--- config.mk ---
export PLATFORM = ihp-sg13g2
export DESIGN_NAME = spi_sram_master_flat
export DESIGN_NICKNAME = d
export VERILOG_FILES = /design/src/rtl/spi_ram_pkg.sv /design/src/rtl/spi_sram_master_if.sv /design/src/rtl/spi_bit_shifter.sv /design/src/rtl/spi_sram_master.sv /design/src/flat_wrapper.sv
export SDC_FILE = /design/constraint.sdc
export NUM_CORES = 1
export LEC_CHECK = 0
export ABC_AREA = 1
export BUFFER_PORTS_ARGS = -buffer_cell sg13g2_buf_2
export CAP_MARGIN = 15
export CORE_ASPECT_RATIO = 1.1
export CORE_MARGIN = 17
export CORE_UTILIZATION = 40
export DETAILED_ROUTE_END_ITERATION = 12
export HOLD_SLACK_MARGIN = 0.03
export PLACE_DENSITY_LB_ADDON = 0.12
export SETUP_SLACK_MARGIN = 0.15
export SYNTH_ARGS = -nofsm -noshare
export SYNTH_HDL_FRONTEND = slang
export SYNTH_HIERARCHICAL = 1
export SYNTH_SLANG_ARGS = --single-unit
--- constraint.sdc ---
create_clock -name clk -period 1.6 [get_ports clk]
set_input_delay 0.32 -clock clk [delete_from_list [all_inputs] [get_ports clk]]
set_output_delay 0.32 -clock clk [all_outputs]
set_load 0.02 [all_outputs]
--- src/rtl/spi_ram_pkg.sv ---
// Shared definitions for the SPI SRAM master: serial opcodes and FSM state
// encoding.
// Build option: SPI_RAM_MODE_INIT_EN adds the MODE_INIT state.
package spi_ram_pkg;

  localparam logic [7:0] OP_READ  = 8'h03;
  localparam logic [7:0] OP_WRITE = 8'h02;
  localparam logic [7:0] OP_WRMR  = 8'h01;
  localparam logic [7:0] SEQ_MODE = 8'h40;

  typedef enum logic [2:0] {
    IDLE      = 3'd0,
    CMD       = 3'd1,
    ADDR      = 3'd2,
    DATA      = 3'd3,
`ifdef SPI_RAM_MODE_INIT_EN
    MODE_INIT = 3'd5,
`endif
    DESEL     = 3'd4
  } state_t;

endpackage

--- src/rtl/spi_sram_master_if.sv ---
// Host-side request/response bus of the SPI SRAM master.
//   addr_in, data_in        : word address and write data, captured on accept
//   start_read, start_write : single-cycle request strobes
//   data_out                : last read word (registered)
//   busy                    : transaction in progress
// master modport = requesting host, slave modport = spi_sram_master.
interface spi_sram_master_if #(
  parameter int DATA_WIDTH_BYTES = 2,
  parameter int ADDR_BITS        = 16
);
  logic [ADDR_BITS-1:0]          addr_in;
  logic [8*DATA_WIDTH_BYTES-1:0] data_in;
  logic                          start_read;
  logic                          start_write;
  logic [8*DATA_WIDTH_BYTES-1:0] data_out;
  logic                          busy;

  modport master (
    output addr_in, data_in, start_read, start_write,
    input  data_out, busy
  );

  modport slave (
    input  addr_in, data_in, start_read, start_write,
    output data_out, busy
  );
endinterface

--- src/rtl/spi_bit_shifter.sv ---
// Frame shift register for the SPI SRAM master.
//   load/load_word/load_bits : parallel load of a frame and its bit count
//   sample/miso              : shift left one bit, capturing miso at the LSB
//   mosi_bit                 : bit currently being presented (frame MSB)
//   bits_left                : bits not yet sampled
//   rx_word                  : the last RX_BITS bits received
// The same register serves TX and RX: every sample pushes one transmitted
// bit out of the top and one received bit into the bottom.
module spi_bit_shifter #(
  parameter int FRAME_BITS = 40,
  parameter int CNT_W      = 6,
  parameter int RX_BITS    = 16
) (
  input  logic                  clk,
  input  logic                  rstn,
  input  logic                  load,
  input  logic [FRAME_BITS-1:0] load_word,
  input  logic [CNT_W-1:0]      load_bits,
  input  logic                  sample,
  input  logic                  miso,
  output logic                  mosi_bit,
  output logic [CNT_W-1:0]      bits_left,
  output logic [RX_BITS-1:0]    rx_word
);

  logic [FRAME_BITS-1:0] sr;
  logic [CNT_W-1:0]      cnt;

  always_ff @(posedge clk) begin
    if (load) begin
      sr <= load_word;
    end else if (sample) begin
      sr <= {sr[FRAME_BITS-2:0], miso};
    end
  end

  always_ff @(posedge clk) begin
    if (!rstn) begin
      cnt <= '0;
    end else if (load) begin
      cnt <= load_bits;
    end else if (sample && (cnt != '0)) begin
      cnt <= cnt - 1'b1;
    end
  end

  assign mosi_bit  = sr[FRAME_BITS-1];
  assign bits_left = cnt;
  assign rx_word   = sr[RX_BITS-1:0];

endmodule

--- src/rtl/spi_sram_master.sv ---
// SPI (mode 0) master for a serial SRAM: opcode, address, data, MSB first,
// two clk cycles per SPI bit (SCK low then high).
// Ports:
//   clk, rstn                : system clock, synchronous active-low reset
//   bus (slave modport)      : host request/response bus
//   spi_select               : active-low chip select
//   spi_clk_out              : SPI clock, clk/2 while selected, low otherwise
//   spi_mosi, spi_miso       : serial data out / in
// Build option: SPI_RAM_MODE_INIT_EN sends WRMR 0x01,0x40 after each reset
// before the first request is accepted.
module spi_sram_master
  import spi_ram_pkg::*;
#(
  parameter int DATA_WIDTH_BYTES = 2,
  parameter int ADDR_BITS        = 16
) (
  input  logic             clk,
  input  logic             rstn,
  spi_sram_master_if.slave bus,
  output logic             spi_select,
  output logic             spi_clk_out,
  output logic             spi_mosi,
  input  logic             spi_miso
);

  localparam int DATA_BITS  = 8 * DATA_WIDTH_BYTES;
  localparam int FRAME_BITS = 8 + ADDR_BITS + DATA_BITS;
  localparam int CNT_W      = $clog2(FRAME_BITS + 1);
  // Bits still to go when the opcode / address phase has just finished.
  localparam logic [CNT_W-1:0] ADDR_LEFT = CNT_W'(ADDR_BITS + DATA_BITS);
  localparam logic [CNT_W-1:0] DATA_LEFT = CNT_W'(DATA_BITS);

  state_t                state, state_nxt;
  logic                  busy_q, busy_nxt;
  logic                  sel_q, sel_nxt;
  logic                  sclk_q, sclk_nxt;
  logic                  mosi_q, mosi_nxt;
  logic                  is_read_q, is_read_nxt;
  logic [DATA_BITS-1:0]  data_out_q;
  logic                  data_out_ld;
  logic                  ld, smp;
  logic [FRAME_BITS-1:0] ld_word;
  logic [CNT_W-1:0]      ld_bits;
  logic                  sh_bit;
  logic [CNT_W-1:0]      bits_left;
  logic [DATA_BITS-1:0]  rx_word;
`ifdef SPI_RAM_MODE_INIT_EN
  logic                  init_pending_q, init_pending_nxt;
`endif

  spi_bit_shifter #(
    .FRAME_BITS (FRAME_BITS),
    .CNT_W      (CNT_W),
    .RX_BITS    (DATA_BITS)
  ) u_shifter (
    .clk       (clk),
    .rstn      (rstn),
    .load      (ld),
    .load_word (ld_word),
    .load_bits (ld_bits),
    .sample    (smp),
    .miso      (spi_miso),
    .mosi_bit  (sh_bit),
    .bits_left (bits_left),
    .rx_word   (rx_word)
  );

  always_comb begin
    state_nxt   = state;
    busy_nxt    = busy_q;
    sel_nxt     = sel_q;
    sclk_nxt    = sclk_q;
    mosi_nxt    = mosi_q;
    is_read_nxt = is_read_q;
    data_out_ld = 1'b0;
    ld          = 1'b0;
    smp         = 1'b0;
    ld_word     = {OP_WRITE, bus.addr_in, bus.data_in};
    ld_bits     = CNT_W'(FRAME_BITS);
`ifdef SPI_RAM_MODE_INIT_EN
    init_pending_nxt = init_pending_q;
`endif
    case (state)
      IDLE: begin
`ifdef SPI_RAM_MODE_INIT_EN
        if (init_pending_q) begin
          init_pending_nxt = 1'b0;
          ld        = 1'b1;
          ld_word   = {OP_WRMR, SEQ_MODE, {(FRAME_BITS-16){1'b0}}};
          ld_bits   = CNT_W'(16);
          state_nxt = MODE_INIT;
          busy_nxt  = 1'b1;
          sel_nxt   = 1'b0;
          sclk_nxt  = 1'b0;
          mosi_nxt  = ld_word[FRAME_BITS-1];
        end else
`endif
        if (bus.start_write || bus.start_read) begin
          // Write wins a simultaneous request; the read is dropped.
          ld          = 1'b1;
          ld_word     = {(bus.start_write ? OP_WRITE : OP_READ),
                         bus.addr_in, bus.data_in};
          is_read_nxt = !bus.start_write;
          state_nxt   = CMD;
          busy_nxt    = 1'b1;
          sel_nxt     = 1'b0;
          sclk_nxt    = 1'b0;
          mosi_nxt    = ld_word[FRAME_BITS-1];
        end
      end
`ifdef SPI_RAM_MODE_INIT_EN
      MODE_INIT,
`endif
      CMD, ADDR, DATA: begin
        if (!sclk_q) begin
          // Rising SCK edge: sample miso and advance the frame.
          sclk_nxt = 1'b1;
          smp      = 1'b1;
        end else if (bits_left == '0) begin
          state_nxt   = DESEL;
          sel_nxt     = 1'b1;
          sclk_nxt    = 1'b0;
          mosi_nxt    = 1'b0;
          data_out_ld = is_read_q && (state == DATA);
        end else begin
          // Falling SCK edge: present the next bit.
          sclk_nxt = 1'b0;
          mosi_nxt = sh_bit;
          if (state == CMD && bits_left == ADDR_LEFT) begin
            state_nxt = ADDR;
          end else if (state == ADDR && bits_left == DATA_LEFT) begin
            state_nxt = DATA;
          end
        end
      end
      DESEL: begin
        state_nxt = IDLE;
        busy_nxt  = 1'b0;
      end
      default: begin
        state_nxt = IDLE;
        busy_nxt  = 1'b0;
        sel_nxt   = 1'b1;
        sclk_nxt  = 1'b0;
        mosi_nxt  = 1'b0;
      end
    endcase
  end

  always_ff @(posedge clk) begin
    if (!rstn) begin
      state      <= IDLE;
      busy_q     <= 1'b0;
      sel_q      <= 1'b1;
      sclk_q     <= 1'b0;
      mosi_q     <= 1'b0;
      is_read_q  <= 1'b0;
      data_out_q <= '0;
`ifdef SPI_RAM_MODE_INIT_EN
      init_pending_q <= 1'b1;
`endif
    end else begin
      state     <= state_nxt;
      busy_q    <= busy_nxt;
      sel_q     <= sel_nxt;
      sclk_q    <= sclk_nxt;
      mosi_q    <= mosi_nxt;
      is_read_q <= is_read_nxt;
      if (data_out_ld) begin
        data_out_q <= rx_word;
      end
`ifdef SPI_RAM_MODE_INIT_EN
      init_pending_q <= init_pending_nxt;
`endif
    end
  end

  assign bus.busy     = busy_q;
  assign bus.data_out = data_out_q;
  assign spi_select   = sel_q;
  assign spi_clk_out  = sclk_q;
  assign spi_mosi     = mosi_q;

endmodule
--- src/flat_wrapper.sv ---
// flat-port wrapper written by rule: the top's interface ports become plain ports
module spi_sram_master_flat import spi_ram_pkg::*;
#(
  parameter int DATA_WIDTH_BYTES = 2,
  parameter int ADDR_BITS        = 16
)
  (clk, rstn, spi_select, spi_clk_out, spi_mosi, spi_miso, bus_addr_in, bus_data_in, bus_start_read, bus_start_write, bus_data_out, bus_busy);
  spi_sram_master_if #(.DATA_WIDTH_BYTES(DATA_WIDTH_BYTES), .ADDR_BITS(ADDR_BITS)) bus_i ();
  input  logic clk;
  input  logic rstn;
  output logic spi_select;
  output logic spi_clk_out;
  output logic spi_mosi;
  input  logic spi_miso;
  input wire logic [$bits(bus_i.addr_in)-1:0] bus_addr_in;
  input wire logic [$bits(bus_i.data_in)-1:0] bus_data_in;
  input wire logic [$bits(bus_i.start_read)-1:0] bus_start_read;
  input wire logic [$bits(bus_i.start_write)-1:0] bus_start_write;
  output wire logic [$bits(bus_i.data_out)-1:0] bus_data_out;
  output wire logic [$bits(bus_i.busy)-1:0] bus_busy;
  assign bus_i.addr_in = bus_addr_in;
  assign bus_i.data_in = bus_data_in;
  assign bus_i.start_read = bus_start_read;
  assign bus_i.start_write = bus_start_write;
  assign bus_data_out = bus_i.data_out;
  assign bus_busy = bus_i.busy;
  spi_sram_master #(.DATA_WIDTH_BYTES(DATA_WIDTH_BYTES), .ADDR_BITS(ADDR_BITS)) u_core (.clk(clk), .rstn(rstn), .bus(bus_i), .spi_select(spi_select), .spi_clk_out(spi_clk_out), .spi_mosi(spi_mosi), .spi_miso(spi_miso));
endmodule
* Word-level counts from Yosys, hierarchy flattened
Index checks and enable logic that the tools add are counted.
** Storage, ports and cells
- Register bits :: 70
- Latch bits :: 0
- Bits in writable memories :: 0
- Memory bits (read-only) :: 0
- Input bits :: 37
- Output and inout bits :: 20
- Word-level logic and storage cells :: 74
- Memories kept :: 0
** Cells by class
- Add/sub/neg operators :: 1
- Multiply operators :: 0
- Divide/modulo/power cells :: 0
- Order comparisons :: 0
- Equality and inequality tests :: 10
- Shift-type cells :: 0
- Multiplexer cells :: 31
- Bitwise operators :: 3
- Reductions and logical operators :: 19
** Operator list (number)
- $mux W40 :: 4
- $mux W1 :: 15
- $mux W3 :: 5
- $mux W6 :: 2
- $pmux W1 S3 :: 3
- $eq A3 B2 Y1 const B :: 2
- $eq A6 B5 Y1 const B :: 1
- $eq A6 B6 Y1 const B :: 1
- $logic_not A6 Y1 :: 1
- $ne A2 B1 Y1 const B :: 3
- $pmux W3 S2 :: 1
- $reduce_and A2 Y1 :: 3
- $reduce_and A3 Y1 :: 2
- $reduce_bool A6 Y1 :: 1
- $sub A6 B1 Y6 const B :: 1
- $logic_and A1 B1 Y1 :: 4
- $ne A4 B1 Y1 const B :: 1
- $reduce_and A4 Y1 :: 1
- $reduce_bool A2 Y1 :: 2
- $eq A3 B1 Y1 const B :: 1
- $eq A3 B3 Y1 const B :: 1
- $logic_not A3 Y1 :: 1
- $not A1 Y1 :: 3
- $reduce_or A3 Y1 :: 1
- other kinds (4) :: 4

* Logic depth before layout (Yosys ltp)
Gate-level depths: netlist (run 1).
- Depth after elaboration :: 7
- Gate-level depth with buffers :: 10
- Depth with buffers taken out :: 9

* Cells and area by module
Netlist (run 1), hierarchy kept.
** Modules (own cells, without submodules)
- spi_bit_shifter :: instances 1, cells each 284, area each 4227.3 µm², seq. area each 2253.5 µm²
- spi_sram_master :: instances 1, cells each 137, area each 2097.4 µm², seq. area each 1175.7 µm²

* Worst setup path before layout (run 1)
OpenSTA, ideal clock, no wires.
- Path type :: input to register
- Start point :: input bus_start_write
- End point :: register u_core.u_shifter.sr[0]
- Setup time :: 0.119 ns
- Arrival :: 0.979 ns
- Data required time :: 1.481 ns
- Slack :: 0.502 ns
- Stages on the path :: 7
- Path buffers :: 2
- Cell sequence :: nor2_1 -> nor2_2 -> buf_8 -> nor2_2 -> buf_8 -> nand2_1 -> nand3_1
** Between the ends
- Longest elaborated chain between the ends :: 4
- Elaborated cells on any way between the ends :: 5
- Those cells by class :: mux: 3; reduce/logical: 2
** Ends and longest elaborated chain
- from (decl) :: line flat_wrapper.sv:18 : input wire logic [$bits(bus_i.start_write)-1:0] bus_start_write;
- $logic_or A1 B1 Y1 (*) :: line spi_sram_master.sv:98 : if (bus.start_write || bus.start_read) begin
- $mux W1 (*) :: line spi_sram_master.sv:98
- $mux W1 (*) :: line spi_sram_master.sv:83 : case (state)
- named net u_core.ld :: line spi_sram_master.sv:41 : logic ld, smp;
- $mux W40 / $reduce_bool A2 Y1 (equally long branches)
- to (signal assigned) :: line spi_bit_shifter.sv:31 : sr <= load_word;
- to (signal assigned) :: line spi_bit_shifter.sv:33 : sr <= {sr[FRAME_BITS-2:0], miso};
- to (decl) :: line spi_bit_shifter.sv:26 : logic [FRAME_BITS-1:0] sr;
Mark *: on every way through the listed nets, which the timed path passes. The rest lies on a longest branch.
A chain may end at the register's enable or synchronous reset.

* Worst setup path in the final report (run 1)
- Start point :: register u_core.state[1]
- End point :: register u_core.u_shifter.sr[17]
** Between the ends
- Elaborated cells on any way between the ends :: 10
- Those cells by class :: eq/ne: 3; mux: 4; reduce/logical: 3
** RTL lines
- from (decl) :: line spi_sram_master.sv:33 : state_t state, state_nxt;
- from (signal assigned) :: line spi_sram_master.sv:163 : state <= state_nxt;
- $logic_not A3 Y1 (*) :: line spi_sram_master.sv:83
- $mux W1 (*) :: line spi_sram_master.sv:83
- named net u_core.ld :: line spi_sram_master.sv:41
- $mux W40 / $reduce_bool A2 Y1 (equally long branches)
Marks and branches as above.

==> results of run 1 <==
==> worst paths after layout <==
check / startpoint / to / slack (ps) / cells after the start
hold / removal: spi_miso / u_core/u_shifter/sr[0]$_DFFE_PP_ / 180 / 3
hold reg to reg: u_core/bus.data_out[10]$_SDFFE_PN0P_ / u_core/bus.data_out[10]$_SDFFE_PN0P_ / 280 / 2
setup / recovery: u_core/state[1]$_SDFFE_PN0P_ / u_core/u_shifter/sr[17]$_DFFE_PP_ / 320 / 8
setup reg to reg: u_core/state[1]$_SDFFE_PN0P_ / u_core/u_shifter/sr[17]$_DFFE_PP_ / 320 / 8
==> power by group through the flow <==
| stage | clock network [mW] | registers, mW | logic [mW] |
|---|---|---|---|
| after CTS | 1.29 | 3.55 | 1.85 |
| after global routing | 1.37 | 3.61 | 2.14 |
| after global placement | 0 | 3.57 | 1.81 |
| final | 1.26 | 3.54 | 1.85 |
| after floorplan | 0 | 3.49 | 1.53 |
| after detailed placement | 0 | 3.58 | 1.84 |
==> Yosys cell counts <==
library cell,number,area [µm²]
nand2_1,119,864
and2_1,1,9.07
nor2_1,7,50.8
nor2b_1,3,27.2
nand2b_1,3,27.2
nand3_1,40,363
nand2_2,2,21.8
o21ai_1,34,308
tiehi,2,14.5
nand4_1,3,32.7
inv_2,4,29.0
inv_1,42,229
dfrbpq_1,70,3430
buf_1,26,189
nor3_2,1,16.3
buf_4,2,29.0
nor2b_2,1,12.7
a21oi_1,26,236
a22oi_1,8,86.8
nor2_2,11,120
xnor2_1,1,14.5
a21oi_2,2,29.0
tielo,1,7.26
nand2b_2,2,29.0
nor3_1,4,36.3
nor4_1,1,10.9
buf_8,4,94.3
buf_2,1,9.07
==> layout by cell type, fill, tap and decap left out, drive strengths merged <==
cell    instances
nand2         121
buf           105
tiehi          73
dfrbpq         70
inv            56
nand3          40
o21ai          34
a21oi          28
nor2           18
tielo          10
a22oi           8
nor3            5
nand2b          5
nor2b           4
nand4           3
and2            1
nor4            1
xnor2           1
==> flip-flops by register name (all words and copies together), names as in the netlist <==
signal                      cells
u_core/bus.busy                 1
u_core/bus.data_out            16
u_core/is_read_q                1
u_core/spi_clk_out              1
u_core/spi_mosi                 1
u_core/spi_select               1
u_core/state                    3
u_core/u_shifter/bits_left      6
u_core/u_shifter/sr            40
==> layout make-up <==
cell class | instances | share of cell area [%]
Clock buffer | 17 | 5.03
Sequential cell | 70 | 44.0
Tie cell | 83 | 7.73
Inverter | 46 | 3.31
Multi-Input combinational cell | 269 | 29.5
Timing Repair Buffer | 88 | 9.74
Clock inverter | 10 | 0.699
==> critical path: cells and delay by family, from the launching register on <==
family / cells / cell delay [ps]
DFF: 1 / 200
and+or+nand+nor: 3 / 380
AOI/OAI and AO/OA: 2 / 150
buffers and inverters: 3 / 420
==> cells by family after synthesis <==
group           Yosys count
simple gates            198
compound gates           70
xor+xnor                  1
other cells               3
buf+inv                  79
flops                    70
==> per-layer routing <==
layer   share of wire [%]  up-vias  GRT usage [%]  wire, µm
Metal5                  0        -              0         0
Metal4                1.1        0              0       127
Metal3                 43       36           10.1      4780
Metal2                 56     1199           15.6      6140
Metal1                  -     1623              -         -
==> what timing repair did <==
action | CTS | global route
hold buffers | 0 | 0
setup buffers | 0 | 2
endpoints found under the setup margin | 0 | 20
hold endpoints to repair | 0 | 0
gates resized for setup | 0 | 4
==> flow_summary.yaml, run 1 <==
run_status:
  status: "finished with violations"
  violations: "fanout limit"
finish:
  regArea_mm2: 0.00343
  diodes: 0
  area_growth_pct: 23.1
  final_nets: 612
  fin_area_mm2: 0.00779
  final_layout_size_suffix_gt1_share_pct: 17.7
  post-route-util_pct: 50.7
  stdcell_count: 583
  fillCellCount: 910
  multi_input_area_mm2: 0.00230
yosys:
  synthMuxAreaShare_pct: 0
  yosysWarnings: 5
  synthSimpleGateAreaFrac_pct: 25.6
  ys_ff_latch: 70
  synth_area_per_cell_um2: 15.0
  ys_seq_area_share_pct: 54.2
  syn_area_mm2: 0.00632
  yosysUniqueCellTypes: 28
  syn_inst: 421
  synth_compound_area_share_pct: 10.4
  synthXorXnorAreaFrac_pct: 0.230
  synth_comb_area_leader: "simple AND/OR/NAND/NOR gates"
timing:
  drv_fanout: 1
  finalMaxSlewViolations: 0
  finalCritPeriodShare_pct: 80.3
  maxSlewHeadroom_pct: 91.3
  final_hold_viol_count: 0
  fin_setup_tns_ps: 0
  setup_violations: 0
  fin_ws_ps: 316
  rsz0062_at_grt: "no"
  post-route-min-period_ps: 1280
  worstMarginPinSlew_ps: 219
  fin_hold_ws_ps: 177
  fmax_mhz: 779
  fin_skew_ps: 4.47
clock_network:
  clockRootBuffer: "buf_4"
  cts_inserted_buffers: 17
  cts-htree-levels: 4
  insertion_delay_ps: 330
  cts_tree: "built"
  clock-sinks: 70
  clk_pin_slew_ps: 30
  cts.path.max_buffers: 2
floorplanning:
  die_h_um: 166
  placementRows: 34
  n_tap_cell: 0
  die-area_mm2: 0.0255
  start_util_pct: 41.2
  io_pins: 57
  die_x_um: 154
  core-area_mm2: 0.0154
grt:
  grt_max_degree: 17
  grt_overflow: 0
  grt_pass1_wl_um: 18500
  grt_util_all_layers_pct: 6.29
  grt_pass1_vias: 3078
  antenna_found_initial: 0
power:
  netSwitchingFraction_pct: 28.8
  pwr-share-clk_pct: 18.9
  total_power_mw: 6.65
  p_sw_mw: 1.91
  peakVddDrop_mv: 14.6
  internal_power_mw: 4.73
  leakagePower_nw: 508
  seqPwrFrac_pct: 53.3
  pwr-share-comb_pct: 27.9
  power_density_mw_per_mm2: 854
flow_run:
  drv_cap: 0
routing:
  drc: 0
  firstDrtPassIters: 4
  vias_per_cell: 4.90
  wire_per_inst_um: 18.9
  drtAntennaViolNets: 0
  vias: 2858
  wl_um: 11000
  detail_route.iter0.violations: 102
critical_path:
  cp_data_required_time_ps: 1800
  endpoint_kind: "flip-flop"
  crit_type: "flip-flop to flip-flop"
  critPathMaxStageDelay_ps: 200
  crit_fanout: 8
  cpMaxStageDelayCell: "dfrbpq_1"
  path_cells: "nor2_2 -> nand2_1 -> nor2_2 -> buf_2 -> buf_2 -> buf_1 -> a22oi_1 -> o21ai_1"
  setup.worst_path.start_class: "flip-flop"
  worstPathArrival_ps: 1480
worst_hold_path:
  min_path_type: "input pin to flip-flop"
placement:
  numPortBuffers: 56
  dp_cells: 554
  place_congestion: 0.476
  hpwlAfterDp_um: 8770
  dpl-instance-area_mm2: 0.00732
  dpl_worst_slack_ps: 271
(Power assumes the default switching activity.)
==> inputs of run 2 (changes only) <==
--- a/config.mk
+++ b/config.mk
@@ -5,7 +5,7 @@
 export SDC_FILE = /design/constraint.sdc
 export NUM_CORES = 1
 export LEC_CHECK = 0
-export ABC_AREA = 1
+export ABC_AREA = 0
 export BUFFER_PORTS_ARGS = -buffer_cell sg13g2_buf_2
 export CAP_MARGIN = 15
 export CORE_ASPECT_RATIO = 1.1
==> constraint.sdc (replaced) <==
create_clock -name clk -period 1.2 [get_ports clk]
set_input_delay 0.24 -clock clk [delete_from_list [all_inputs] [get_ports clk]]
set_output_delay 0.24 -clock clk [all_outputs]
set_load 0.02 [all_outputs]
==> flow_summary.yaml, run 2 <==
run_status:
  status: "finished with violations"
  violations: "fanout limit"
timing:
  fmax_mhz: 944
  final_hold_viol_count: 0
  fin_skew_ps: 4.72
  finalCritPeriodShare_pct: 88.3
  rsz0062_at_grt: "yes"
  worstMarginPinSlew_ps: 301
  drv_fanout: 1
  fin_ws_ps: 141
  post-route-min-period_ps: 1060
  fin_hold_ws_ps: 67.0
  maxSlewHeadroom_pct: 88.0
  fin_setup_tns_ps: 0
  setup_violations: 0
  finalMaxSlewViolations: 0
routing:
  routed-wl-metal3_um: 4930
  wire_per_inst_um: 19.6
  metal4WireLength_um: 188
  firstDrtPassIters: 4
  drc: 0
  vias: 3068
  detail_route.iter0.violations: 127
  wl_um: 11800
  vias_per_cell: 5.10
  drtAntennaViolNets: 0
  wl_metal2_um: 6660
finish:
  fillCellCount: 849
  top_register: "u_core/u_shifter/sr"
  largest_reg_flops: 40
  diodes: 0
  fin_area_mm2: 0.00906
  area_growth_pct: 42.7
  final_layout_size_suffix_gt1_share_pct: 28.6
  post-route-util_pct: 59.0
  layout_commonest_cell: "tiehi"
  multi_input_area_mm2: 0.00275
  final_nets: 631
  regArea_mm2: 0.00344
  final_cell_mix: "73 x tiehi, 69 x o21ai_1, 67 x buf_2"
yosys:
  yosysWarnings: 5
  synth.top_cell.area_share_pct: 54.0
  synthTopCellsByArea: "dfrbpq_1 54%, o21ai_1 9.9%, a21oi_1 6.9%"
  syn_inst: 405
  yosysMostFrequentCell: "dfrbpq_1"
  ys_top_cells_by_count: "70 x dfrbpq_1, 69 x o21ai_1, 58 x nand2_1, 48 x a21oi_1, 42 x and2_1"
  ys_seq_area_share_pct: 54.0
  yosysUniqueCellTypes: 28
  synth_area_per_cell_um2: 15.7
  syn_area_mm2: 0.00634
  ys_ff_latch: 70
  yosysTopAreaCell: "dfrbpq_1"
  synth-main-ff-cell: "dfrbpq_1"
critical_path:
  setup.worst_path.start_class: "flip-flop"
  crit_type: "flip-flop to flip-flop"
  worstPathArrival_ps: 1270
  crit_end: "u_core/u_shifter/bits_left[4]$_SDFFE_PN0P_"
  crit_fanout: 6
  r2r-end: "u_core/u_shifter/bits_left[4]$_SDFFE_PN0P_"
  endpoint_kind: "flip-flop"
  cp_data_required_time_ps: 1410
  regToRegStartpoint: "u_core/state[0]$_SDFFE_PN0P_"
  reg2reg_depth: 7
  rrSetupSlack_ps: 140
  critical_path.startpoint: "u_core/state[0]$_SDFFE_PN0P_"
power:
  pwr-share-comb_pct: 15.8
  peakVddDrop_mv: 10.4
  leakagePower_nw: 456
  internal_power_mw: 5.08
  p_sw_mw: 1.27
  seqPwrFrac_pct: 57.6
  netSwitchingFraction_pct: 20.0
  pwr-share-clk_pct: 26.6
  power_density_mw_per_mm2: 702
placement:
  dpl-instance-area_mm2: 0.00767
  numPortBuffers: 56
  place_congestion: 0.475
  dpl_worst_slack_ps: 25.9
  hpwlAfterDp_um: 8530
worst_hold_path:
  min_path_type: "input pin to flip-flop"
clock_network:
  cts_tree: "built"
  clockRootBuffer: "buf_4"
  insertion_delay_ps: 340
  cts.path.max_buffers: 2
  cts_hold_buf: 0
  clock-sinks: 70
  clk_pin_slew_ps: 30
  cts_inserted_buffers: 17
  cts-htree-levels: 4
grt:
  grt_overflow: 0
  grt_pass1_vias: 2984
  grt_util_all_layers_pct: 6.15
  grt_max_degree: 17
  antenna_found_initial: 0
  grt_pass1_wl_um: 18000
floorplanning:
  die_h_um: 166
  die-area_mm2: 0.0256
  die_x_um: 154
  core-area_mm2: 0.0154
  placementRows: 34
  start_util_pct: 41.3
  n_tap_cell: 0
  io_pins: 57
flow_run:
  drv_cap: 0
[run 2: worst min-delay path by stage]
stage,from,endpoint,slack [ps],cells past startpoint
3_3_place_gp,u_core/bus.data_out[3]$_SDFFE_PN0P_,u_core/bus.data_out[3]$_SDFFE_PN0P_,280,2
4_1_cts,bus_addr_in[14],u_core/u_shifter/sr[30]$_DFFE_PP_,50,3
6_report,bus_addr_in[15],u_core/u_shifter/sr[31]$_DFFE_PP_,70,3
5_1_grt,bus_addr_in[15],u_core/u_shifter/sr[31]$_DFFE_PP_,40,3
3_5_place_dp,u_core/spi_mosi$_SDFFE_PN0P_,u_core/spi_mosi$_SDFFE_PN0P_,290,2
2_1_floorplan,u_core/is_read_q$_SDFFE_PN0P_,u_core/is_read_q$_SDFFE_PN0P_,280,2
[run 2: worst max-delay path, stage by stage (launching register included)]
cell and delay (ps):
dfrbpq_2 200, nor2_2 50, nor3_2 110, buf_8 110
nor2b_2 170, buf_1 110, nand4_1 100, a21oi_1 90
[run 2: layout make-up]
| cell class | instances | area share (%) |
|---|---|---|
| Multi-Input combinational cell | 281 | 30.4 |
| Clock buffer | 17 | 4.33 |
| Tie cell | 83 | 6.65 |
| Inverter | 7 | 0.621 |
| Timing Repair Buffer | 134 | 19.4 |
| Clock inverter | 10 | 0.601 |
| Sequential cell | 70 | 38.0 |
[run 2: stage by stage]
| step | std cells | power, mW |
|---|---|---|
| 3_5_place_dp | 558 | 4.36 |
| 6_report | 602 | 6.35 |
| 2_1_floorplan | 485 | 4.14 |
| 5_1_grt | 602 | 6.63 |
| 4_1_cts | 594 | 6.11 |
| 3_3_place_gp | 558 | 4.35 |
[run 2: routing by layer]
metal / GRT usage (%) / up-vias / share of wire [%]
Metal2: 15.7 / 1311 / 57
Metal3: 9.54 / 40 / 42
Metal4: 0 / 0 / 1.6
Metal1: - / 1717 / -
Metal5: 0 / - / 0
[run 2: cell families (layout without fill, tap and decap cells)]
kind of cell | Yosys count | count (layout) | share of synthesized area, %
simple gates | 161 | 161 | 22.0
compound gates | 119 | 119 | 17.1
flops | 70 | 70 | 54.0
buf+inv | 51 | 168 | 6.23
other cells | 3 | 83 | 0.343
mux | 1 | 1 | 0.286
[run 2: power by group through the flow]
stage / Combinational (mW) / Clock (mW) / Sequential [mW]
2_1_floorplan: 0.513 / 0 / 3.63
3_3_place_gp: 0.696 / 0 / 3.65
3_5_place_dp: 0.706 / 0 / 3.66
4_1_cts: 0.742 / 1.74 / 3.63
5_1_grt: 1.10 / 1.85 / 3.68
6_report: 1.01 / 1.69 / 3.66
[run 2: repair_timing]
action                                  in CTS  in global routing
pin swaps                                    4                 27
gates resized for setup                     29                 87
endpoints found under the setup margin      61                 67
setup buffers                                9                  8
==> inputs of run 3 (changes only) <==
--- a/config.mk
+++ b/config.mk
@@ -13,7 +13,8 @@
 export CORE_UTILIZATION = 40
 export DETAILED_ROUTE_END_ITERATION = 12
 export HOLD_SLACK_MARGIN = 0.03
-export PLACE_DENSITY_LB_ADDON = 0.12
+export PLACE_DENSITY = 0.66
+export REMOVE_ABC_BUFFERS = 1
 export SETUP_SLACK_MARGIN = 0.15
 export SYNTH_ARGS = -nofsm -noshare
 export SYNTH_HDL_FRONTEND = slang
==> flow_summary.yaml, run 3 (synthesis results as in run 2) <==
critical_path:
  reg2reg_depth: 7
  rrSetupSlack_ps: 120
  cp_data_required_time_ps: 1410
  worstPathArrival_ps: 1300
  crit_fanout: 7
  setup.worst_path.start_class: "flip-flop"
  endpoint_kind: "flip-flop"
  crit_type: "flip-flop to flip-flop"
run_status:
  violations: "fanout limit"
  status: "finished with violations"
grt:
  antenna_found_initial: 0
  grt_util_all_layers_pct: 6.24
  grt_max_degree: 17
  grt_pass1_vias: 3054
  grt_overflow: 0
  grt_pass1_wl_um: 18400
routing:
  drc: 0
  vias_per_cell: 4.98
  wl_metal2_um: 6740
  drtAntennaViolNets: 0
  vias: 2951
  wl_um: 11300
  firstDrtPassIters: 4
  wire_per_inst_um: 19.1
  detail_route.iter0.violations: 155
  routed-wl-metal3_um: 4460
  metal4WireLength_um: 135
floorplanning:
  die-area_mm2: 0.0256
  die_h_um: 166
  n_tap_cell: 0
  io_pins: 57
  core-area_mm2: 0.0154
  placementRows: 34
  start_util_pct: 41.3
  die_x_um: 154
flow_run:
  drv_cap: 0
finish:
  top_register: "u_core/u_shifter/sr"
  area_growth_pct: 36.0
  final_cell_mix: "73 x tiehi, 69 x buf_2, 69 x o21ai_1"
  final_layout_size_suffix_gt1_share_pct: 23.4
  stdcell_count: 593
  fin_area_mm2: 0.00863
  post-route-util_pct: 56.2
  diodes: 0
  layout_commonest_cell: "tiehi"
  final_nets: 622
  largest_reg_flops: 40
power:
  leakagePower_nw: 473
  p_sw_mw: 1.18
  internal_power_mw: 4.99
  seqPwrFrac_pct: 58.8
  power_density_mw_per_mm2: 716
  total_power_mw: 6.17
  pwr-share-comb_pct: 14.0
  netSwitchingFraction_pct: 19.1
  pwr-share-clk_pct: 27.2
  peakVddDrop_mv: 11.9
timing:
  fin_ws_ps: 116
  fin_setup_tns_ps: 0
  fin_skew_ps: 2.65
  finalCritPeriodShare_pct: 90.3
  fin_hold_ws_ps: 66.6
  rsz0062_at_grt: "yes"
  drv_fanout: 1
  setup_violations: 0
  worstMarginPinSlew_ps: 249
  final_hold_viol_count: 0
  fmax_mhz: 923
  finalMaxSlewViolations: 0
  maxSlewHeadroom_pct: 90.1
  post-route-min-period_ps: 1080
clock_network:
  insertion_delay_ps: 330
  clockRootBuffer: "buf_4"
  cts-htree-levels: 4
  cts_hold_buf: 0
  cts_tree: "built"
  cts.path.max_buffers: 2
  cts_inserted_buffers: 17
  clock-sinks: 70
  clk_pin_slew_ps: 30
placement:
  dpl-instance-area_mm2: 0.00762
  place_congestion: 0.484
  dpl_worst_slack_ps: 17.2
  dp_cells: 552
  hpwlAfterDp_um: 8530
  numPortBuffers: 56
worst_hold_path:
  min_path_type: "input pin to flip-flop"
  hold_path_depth: 3
-- run 3: worst max-delay path: stages, from the launching register on --
cell	delay, ps
dfrbpq_2	220
nor2_2	50
nor3_2	110
buf_8	120
nor2b_2	170
buf_1	100
nand4_1	100
a21oi_1	80
-- run 3: repair_timing --
item / in CTS / in global routing
setup endpoints to repair: 63 / 64
gates cloned: 0 / 0
pin swaps: 6 / 11
setup buffers: 7 / 7
resized for setup: 20 / 53
-- run 3: final cells by class --
type	count	area [µm²]
flip-flops and latches	70	3440
repair buffers	125	1530
tie cells	83	602
inverters	7	47.2
clock inverters	10	54.4
multi-input cells	281	2560
fillers	875	6730
clock buffers	17	392
-- run 3: final timing paths --
| path | startpoint | endpoint |
|---|---|---|
| setup reg to reg | u_core/state[1]$_SDFFE_PN0P_ | u_core/u_shifter/bits_left[4]$_SDFFE_PN0P_ |
| setup / recovery | u_core/state[1]$_SDFFE_PN0P_ | u_core/u_shifter/bits_left[4]$_SDFFE_PN0P_ |
| hold / removal | bus_addr_in[0] | u_core/u_shifter/sr[16]$_DFFE_PP_ |
| hold reg to reg | u_core/bus.data_out[6]$_SDFFE_PN0P_ | u_core/bus.data_out[6]$_SDFFE_PN0P_ |
-- run 3: power by group through the flow --
stage	Clock, mW	Sequential [mW]	Combinational [mW]
after global placement	0	3.65	0.676
after detailed placement	0	3.66	0.692
final	1.68	3.63	0.863
after floorplan	0	3.63	0.427
after global routing	1.85	3.66	0.968
after CTS	1.74	3.63	0.721
-- run 3: metal layers --
metal | vias up | share of wire, % | global-route usage [%]
Metal1 | 1704 | - | -
Metal2 | 1209 | 59 | 16.7
Metal3 | 38 | 39 | 9.12
Metal4 | 0 | 1.2 | 0
Metal5 | - | 0 | 0
